### src/rtl/sync_clk_div_n_if.sv
// sync_clk_div_n_if: control and status bundle of the programmable clock divider.
interface sync_clk_div_n_if #(parameter int WIDTH = 8) ();
    logic             en;
    logic [WIDTH-1:0] div_val;
    logic             div_load;
    logic             odd_hi;
    logic             out_clk;
    logic             tick;
    logic             pend;
    logic [WIDTH-1:0] cur_div;
    modport master (output en, div_val, div_load, odd_hi, input out_clk, tick, pend, cur_div);
    modport slave  (input en, div_val, div_load, odd_hi, output out_clk, tick, pend, cur_div);
endinterface

### src/rtl/sync_clk_div_n.sv
// sync_clk_div_n: run-time programmable integer clock divider with registered out_clk/tick.
module sync_clk_div_n #(
    parameter int WIDTH       = 8,
    parameter int DEFAULT_DIV = 8
) (
    input logic              clk,
    input logic              rst,
    sync_clk_div_n_if.slave  bus
);
    localparam logic [WIDTH-1:0] DEF_DIV = (DEFAULT_DIV < 2) ? WIDTH'(2) : WIDTH'(DEFAULT_DIV);

    logic [WIDTH-1:0] cnt_q, cnt_d, cur_div_q, cur_div_d, shadow_q, shadow_d, hi_q, hi_d, new_div, raw_div;
    logic             out_clk_q, out_clk_d, tick_q, tick_d, pend_q, pend_d, run_q, run_d, start;

    always_comb begin
        raw_div   = bus.div_load ? bus.div_val : shadow_q;
        new_div   = (raw_div < WIDTH'(2)) ? WIDTH'(2) : raw_div;
        start     = ~run_q | (cnt_q == cur_div_q - WIDTH'(1));
        cnt_d     = '0;
        out_clk_d = 1'b0;
        tick_d    = 1'b0;
        run_d     = bus.en;
        pend_d    = pend_q;
        shadow_d  = bus.div_load ? bus.div_val : shadow_q;
        cur_div_d = cur_div_q;
        hi_d      = hi_q;
        // Idle edges and period-start edges are the only places the divisor may change.
        if (!bus.en || start) begin
            cur_div_d = (bus.div_load | pend_q) ? new_div : cur_div_q;
            pend_d    = 1'b0;
        end
        if (bus.en && start) begin
            hi_d      = (cur_div_d >> 1) + {{(WIDTH-1){1'b0}}, cur_div_d[0] & bus.odd_hi};
            out_clk_d = 1'b1;
            tick_d    = 1'b1;
        end else if (bus.en) begin
            cnt_d     = cnt_q + WIDTH'(1);
            out_clk_d = cnt_d < hi_q;
            pend_d    = pend_q | bus.div_load;
        end
    end

    always_ff @(posedge clk) begin
        if (rst) begin
            cnt_q     <= '0;
            out_clk_q <= 1'b0;
            tick_q    <= 1'b0;
            pend_q    <= 1'b0;
            run_q     <= 1'b0;
            cur_div_q <= DEF_DIV;
            shadow_q  <= '0;
            hi_q      <= '0;
        end else begin
            cnt_q     <= cnt_d;
            out_clk_q <= out_clk_d;
            tick_q    <= tick_d;
            pend_q    <= pend_d;
            run_q     <= run_d;
            cur_div_q <= cur_div_d;
            shadow_q  <= shadow_d;
            hi_q      <= hi_d;
        end
    end

    assign bus.out_clk = out_clk_q;
    assign bus.tick    = tick_q;
    assign bus.pend    = pend_q;
    assign bus.cur_div = cur_div_q;
endmodule

### src/flat_wrapper.sv
// flat-port wrapper written by rule: the top's interface ports become plain ports
module sync_clk_div_n_flat 
#(
    parameter int WIDTH       = 8,
    parameter int DEFAULT_DIV = 8
)
  (clk, rst, bus_en, bus_div_val, bus_div_load, bus_odd_hi, bus_out_clk, bus_tick, bus_pend, bus_cur_div);
  sync_clk_div_n_if #(.WIDTH(WIDTH)) bus_i ();
  input logic clk;
  input logic rst;
  input wire logic [$bits(bus_i.en)-1:0] bus_en;
  input wire logic [$bits(bus_i.div_val)-1:0] bus_div_val;
  input wire logic [$bits(bus_i.div_load)-1:0] bus_div_load;
  input wire logic [$bits(bus_i.odd_hi)-1:0] bus_odd_hi;
  output wire logic [$bits(bus_i.out_clk)-1:0] bus_out_clk;
  output wire logic [$bits(bus_i.tick)-1:0] bus_tick;
  output wire logic [$bits(bus_i.pend)-1:0] bus_pend;
  output wire logic [$bits(bus_i.cur_div)-1:0] bus_cur_div;
  assign bus_i.en = bus_en;
  assign bus_i.div_val = bus_div_val;
  assign bus_i.div_load = bus_div_load;
  assign bus_i.odd_hi = bus_odd_hi;
  assign bus_out_clk = bus_i.out_clk;
  assign bus_tick = bus_i.tick;
  assign bus_pend = bus_i.pend;
  assign bus_cur_div = bus_i.cur_div;
  sync_clk_div_n #(.WIDTH(WIDTH), .DEFAULT_DIV(DEFAULT_DIV)) u_core (.clk(clk), .rst(rst), .bus(bus_i));
endmodule
### config.mk
export PLATFORM = ihp-sg13g2
export DESIGN_NAME = sync_clk_div_n_flat
export DESIGN_NICKNAME = d
export VERILOG_FILES = /design/src/rtl/sync_clk_div_n_if.sv /design/src/rtl/sync_clk_div_n.sv /design/src/flat_wrapper.sv
export SDC_FILE = /design/constraint.sdc
export NUM_CORES = 1
export LEC_CHECK = 0
export BUFFER_PORTS_ARGS = -buffer_cell sg13g2_buf_2
export CAP_MARGIN = 10
export CORE_UTILIZATION = 45
export DETAILED_ROUTE_END_ITERATION = 8
export GPL_TIMING_DRIVEN = 0
export PLACE_DENSITY = 0.6
export SLEW_MARGIN = 20
export SYNTH_ARGS = -nofsm -noshare
export SYNTH_HDL_FRONTEND = slang
export SYNTH_SLANG_ARGS = --single-unit
### constraint.sdc
create_clock -name clk -period 4.6 [get_ports clk]
set_clock_uncertainty 0.1 [all_clocks]
set_input_delay 0.69 -clock clk [delete_from_list [all_inputs] [get_ports clk]]
set_output_delay 0.69 -clock clk [all_outputs]
set_load 0.1 [all_outputs]
==> metrics, run 1 <==
outcome=finished, final reports clean; Post-DP HPWL=6.97 mm; overall power after layout=0.000720 W; GR Overflow Total=0; max-slew violation count=0; Horiz. Die Dim=135 um; setup tns final=0 ps; worst setup path endpoint=u_core.hi_q[0]; fin cells=391; count of clock tree sinks=36; Worst R2R End=u_core.hi_q[0]; final critical path time including I/O delays and setup=2330 ps; row cnt=25; area share of xor/xnor cells in the synthesized design=4.87%; routed length on Metal2=4.90 mm; CTS Buf Count=9; transition time of the tightest slew-check pin=417 ps; total of hold buffers inserted after clock tree synthesis=0; count of cells along the worst register-to-register path=11; final cell utilization of the core=55.1%; dominant combinational cell family by area after synthesis=simple AND/OR/NAND/NOR gates; clock tree from TritonCTS=built; Via Count=2321; type of the tightest min-delay check=reg -> reg; cell type with the largest total area after synthesis=dfrbpq_1; Synth top cells by count=dfrbpq_1, a21oi_1, nor2_1; Worst VDD drop=1.11 mV; final count of negative-setup-slack endpoints=0; worst hold path cell count=2; die area=0.0181 sq mm; antenna violations before repair=0; number of warnings reported in the yosys synthesis log=1; leakage component of the power=277 nW; signed area change from the synthesized netlist to the final layout=15.9%; DRT Pass-1 Iters=4; area fraction in compound gates after synthesis=14.9%; detail-routed via count per cell=5.94; Tapcell Cnt=0; total core area=0.00939 sq mm; Metal3 WL=3.70 mm; Final Routed Wirelength=8.88 mm; Clk pin slew, worst setup/hold paths=40 ps; mux cell area share after synthesis=5.72%; simple-gate portion of the synthesized area=30.5%; Setup crit start=u_core.cnt_q[0]; RD Place Congestion=0.472; post-cts resize count=0; synthesized netlist cell count=307; sequential fraction of the synthesis area=39.5%; Max FO, Critical Path=8; IO Pins=24; unrepaired setup endpoints after global routing=no; vias in the first global route=2317; drt first-iter violations=184; clock latency reported for the late side of the worst-skew pair=230 ps; pin count of the biggest net entering global routing=9; mean instance size in the synthesized netlist=14.6 sq um; slack of the worst reg-to-reg path=2270 ps; number of buffers on the longest clock path=2; fraction of final layout cells sized beyond drive strength 1=11.0%; post-synth top area share=39.5%; Worst EP required=4620 ps; post-route clock period utilization=50.7%; net count of the finished layout=402; total routing usage reported by global routing=7.07%; main area contributors after synthesis=dfrbpq_1, a21oi_1, mux2_1, nor2_1, nand2_1; Clock H-tree levels=3; startpoint of the worst register-to-register path=u_core.cnt_q[0]; count of placed standard cells including taps=378; Final Hold Viols=0; initial core utilization=47.6%; register bit total from synthesis=36; worst-case headroom to the max-slew limit=83.4%; drt wl/cell=22.7 um; post-CTS setup buffers=0; maximum achievable frequency=429 MHz; Metal4 routed wirelength=281 um; Worst EP arrival=2350 ps; number of design rule violations left after detail routing=0; leading cell type by number of instances after synthesis=dfrbpq_1; most common flop cell mapped by yosys=dfrbpq_1; Crit Path Category=reg -> reg; post-synthesis cell area=0.00447 sq mm; element type at the critical path start=flip-flop; chip height=135 um; maximum capacitance violations=0; remaining number of nets flagged by the antenna check after routing=0; count of port buffers added during placement=23; type of destination of the critical path=flip-flop; worst-case hold slack=215 ps; max-fanout violation count=0; number of library cell types mapped by synthesis=36; power density cells=139 mW/mm^2; antenna diode instance count=0; first-pass GRT wire length=14.2 mm; CTS root buffer=buf_4
-- per-layer routing --
layer | up-vias | track usage (%) | share of wire [%]
Metal1 | 1230 | - | -
Metal2 | 1027 | 18.7 | 55
Metal3 | 64 | 10.5 | 42
Metal4 | 0 | 0 | 3.2
Metal5 | - | 0 | 0
-- placed cells by master, fill, tap and decap left out, types with 7 or more instances in the layout --
cell	instances
a221oi_1	8
buf_1	18
nor2_1	29
inv_1	20
tiehi	36
buf_4	11
nand3_1	14
xnor2_1	10
nor3_1	7
nand2b_1	16
o21ai_1	20
and2_1	13
buf_2	24
nor2b_1	10
mux2_1	13
a21oi_1	31
nand2_1	25
dfrbpq_1	36
-- report_power, final --
part,internal (W),total (W),switching [W]
Combinational,0.0000399,0.000112,0.0000722
Clock,0.0000744,0.000158,0.0000837
Sequential,0.000440,0.000449,0.00000983
Total,0.000554,0.000720,0.000166
-- final cells by class --
type / instances / area, sq um
inverters: 17 / 94.3
tie cells: 36 / 261
multi-input cells: 244 / 2510
plain buffers: 9 / 98.0
repair buffers: 36 / 303
fillers: 563 / 4210
clock inverters: 4 / 21.8
clock buffers: 9 / 131
flip-flops and latches: 36 / 1760
-- kinds of logic (layout without fill, tap and decap cells) --
kind of cell	count (synthesis)	after routing
AO/OA/AOI/OAI	66	66
buffers and inverters	26	75
XOR/XNOR	15	15
AND/OR/NAND/NOR	149	149
other	1	36
flip-flops	36	36
multiplexers	14	14
-- stage by stage --
step           setup slack [ps]  cell area [sq um]
2_1_floorplan              2410               4720
3_3_place_gp               2270               4930
3_5_place_dp               2150               5030
4_1_cts                    2280               5180
5_1_grt                    2080               5180
6_report                   2270               5180
-- critical path, cell delays in order (launching register included) --
cell,delay (ps)
dfrbpq_1,210
buf_8,80
buf_1,140
nor2b_2,140
a22oi_1,70
a221oi_1,390
a21oi_2,220
nor3_2,180
buf_1,220
mux2_2,240
a221oi_1,150
nand3b_1,100
-- registers in the layout (all words and copies together), names as in the netlist --
signal / flops
u_core.bus.cur_div: 8
u_core.cnt_q: 8
u_core.hi_q: 8
u_core.shadow_q: 8
u_core.bus.out_clk: 1
u_core.bus.pend: 1
u_core.bus.tick: 1
u_core.run_q: 1
-- worst min-delay path by stage --
stage,startpoint,to,slack (ps)
2_1_floorplan,u_core.hi_q[7],u_core.hi_q[7],180
3_3_place_gp,u_core.shadow_q[5],u_core.shadow_q[5],210
3_5_place_dp,u_core.hi_q[7],u_core.hi_q[7],210
4_1_cts,u_core.hi_q[7],u_core.hi_q[7],220
5_1_grt,u_core.hi_q[7],u_core.hi_q[7],250
6_report,u_core.hi_q[7],u_core.hi_q[7],220
Power figures use the tool's default switching activity.
==> run 2: changes to the inputs <==
--- a/config.mk
+++ b/config.mk
@@ -10,7 +10,7 @@
 export CORE_UTILIZATION = 45
 export DETAILED_ROUTE_END_ITERATION = 8
 export GPL_TIMING_DRIVEN = 0
-export PLACE_DENSITY = 0.6
+export PLACE_DENSITY = 0.62
 export SLEW_MARGIN = 20
 export SYNTH_ARGS = -nofsm -noshare
 export SYNTH_HDL_FRONTEND = slang
==> constraint.sdc (replaced) <==
create_clock -name clk -period 1.9 [get_ports clk]
set_clock_uncertainty 0.1 [all_clocks]
set_input_delay 0.285 -clock clk [delete_from_list [all_inputs] [get_ports clk]]
set_output_delay 0.285 -clock clk [all_outputs]
set_load 0.1 [all_outputs]
==> metrics, run 2 (synthesized netlist as in run 1, its figures left out) <==
leakage component of the power=256 nW (-7.8%); RD Place Congestion=0.474 (+0.28%); maximum capacitance violations=0 (unchanged); GR Overflow Total=0 (unchanged); initial core utilization=47.6% (unchanged); worst-case hold slack=147 ps (-68.3 ps); CTS Buf Count=9 (unchanged); commonest non-fill, non-tap cells in the layout=buf_1, tiehi, buf_2; max-fanout violation count=0 (unchanged); number of buffers on the longest clock path=2 (unchanged); Crit Path Category=reg -> reg; total core area=0.00939 sq mm (unchanged); Clk pin slew, worst setup/hold paths=50 ps (about the same); element type at the critical path start=flip-flop; Crit path buffers/inverters=5 (+2); transition time of the tightest slew-check pin=290 ps (-127 ps); Horiz. Die Dim=135 um (unchanged); clock latency reported for the late side of the worst-skew pair=230 ps (about the same); Max FO, Critical Path=6 (-2); Worst EP arrival=1880 ps (-470 ps); power density cells=318 mW/mm^2 (+130%); Design Area, Final=0.00568 sq mm (+9.8%); type of destination of the critical path=flip-flop; Final Routed Wirelength=9.13 mm (+2.9%); Post-DP HPWL=6.72 mm (-3.6%); CP top delay family=simple AND/OR/NAND/NOR gates; Final Hold Viols=0 (unchanged); slack of the worst reg-to-reg path=40 ps (-2230 ps); worst-case headroom to the max-slew limit=88.4% (+5.1 points); Clock H-tree levels=3 (unchanged); CP cell instances=buf_8, or4_1, buf_1, nand4_1, o21ai_1, buf_2, buf_2, and3_1, a221oi_1, a21oi_2, buf_1, and4_1, or3_1; outcome=finished, final reports clean; unrepaired setup endpoints after global routing=yes; type of the tightest min-delay check=in -> reg; signed area change from the synthesized netlist to the final layout=27.2%; clock tree from TritonCTS=built; count of clock tree sinks=36 (unchanged); final critical path time including I/O delays and setup=1860 ps (-474 ps); remaining number of nets flagged by the antenna check after routing=0 (unchanged); fraction of final layout cells sized beyond drive strength 1=17.9% (+7.0 points); drt first-iter violations=199 (+8.2%); drt wl/cell=21.3 um (-6.3%); pin count of the biggest net entering global routing=9 (unchanged); worst setup slack after layout=43.4 ps (-2230 ps); Worst VDD drop=4.94 mV (+350%); max-slew violation count=0 (unchanged); die area=0.0181 sq mm (unchanged); worst slack after detailed placement=-372 ps (-2520 ps); post-route clock period utilization=97.7% (+47 points); Metal4 routed wirelength=350 um (+25%); CP peak stage delay=250 ps (-140 ps); number of design rule violations left after detail routing=0 (unchanged); routed length on Metal2=5.05 mm (+3.2%); most common library cell in the layout ignoring fill and taps=buf_1; Metal3 WL=3.73 mm (+0.81%); net count of the finished layout=437 (+8.7%); Worst EP required=1920 ps (-2700 ps); IO Pins=24 (unchanged); count of port buffers added during placement=23 (unchanged); first-pass GRT wire length=14.3 mm (+0.76%); overall power after layout=0.00181 W (+150%); total routing usage reported by global routing=7.10% (+0.023 points); top routing layer in use=Metal4; final cell utilization of the core=60.5% (+5.4 points); Setup crit start=u_core.bus.cur_div[0]; vias in the first global route=2366 (+2.1%); DRT Pass-1 Iters=4 (unchanged); maximum achievable frequency=539 MHz (+26%); detail-routed via count per cell=5.68 (-4.3%); crit path max-delay cell type=a221oi_1; instance area at placement=0.00505 sq mm (+0.47%); final count of negative-setup-slack endpoints=0 (unchanged); startpoint of the worst register-to-register path=u_core.bus.cur_div[0]; chip height=135 um (unchanged); Tapcell Cnt=0 (unchanged); Via Count=2437 (+5.0%); antenna diode instance count=0 (unchanged); CTS root buffer=buf_4; antenna violations before repair=0 (unchanged); row cnt=25 (unchanged); critical hold path startpoint=bus_div_val[5]
==> run 2: metal layers <==
metal,vias to the layer above,track usage (%)
Metal5,-,0
Metal1,1305,-
Metal3,69,10.5
Metal2,1063,18.9
Metal4,0,0.0259
==> run 2: layout make-up <==
| class | instances | area, sq um |
|---|---|---|
| Inverter | 17 | 94.3 |
| Clock inverter | 4 | 21.8 |
| Fill cell | 535 | 3710 |
| Tie cell | 36 | 261 |
| Multi-Input combinational cell | 244 | 2570 |
| Sequential cell | 36 | 1780 |
| Clock buffer | 12 | 152 |
| Timing Repair Buffer | 71 | 708 |
| Buffer | 9 | 98.0 |
==> run 2: tightest hold or removal path, stage by stage <==
cell     delay, ps
buf_2           70
nand2_1         40
a21oi_1         50
==> run 2: where the power goes <==
group / internal, W / switching [W] / total [W]
Combinational: 0.000132 / 0.000187 / 0.000319
Clock: 0.000198 / 0.000198 / 0.000396
Sequential: 0.00107 / 0.0000243 / 0.00109
==> run 2: timing repair <==
action,in CTS,in global routing
setup endpoints to repair,16,18
setup buffers,13,22
gates resized for setup,11,26
hold buffers,0,0
pin swaps,9,14
==> run 2: stage by stage <==
stage / TNS (ps) / instances
after floorplan: -90.3 / 342
after global placement: -1160 / 365
after detailed placement: -3360 / 378
after CTS: 0 / 407
after global routing: -164 / 429
final: 0 / 429
==> run 2: final timing paths <==
check                            end  depth (start not counted)
setup / recovery      u_core.hi_q[6]                         13
setup reg to reg      u_core.hi_q[6]                         13
hold reg to reg   u_core.shadow_q[5]                          2
hold / removal    u_core.shadow_q[5]                          3
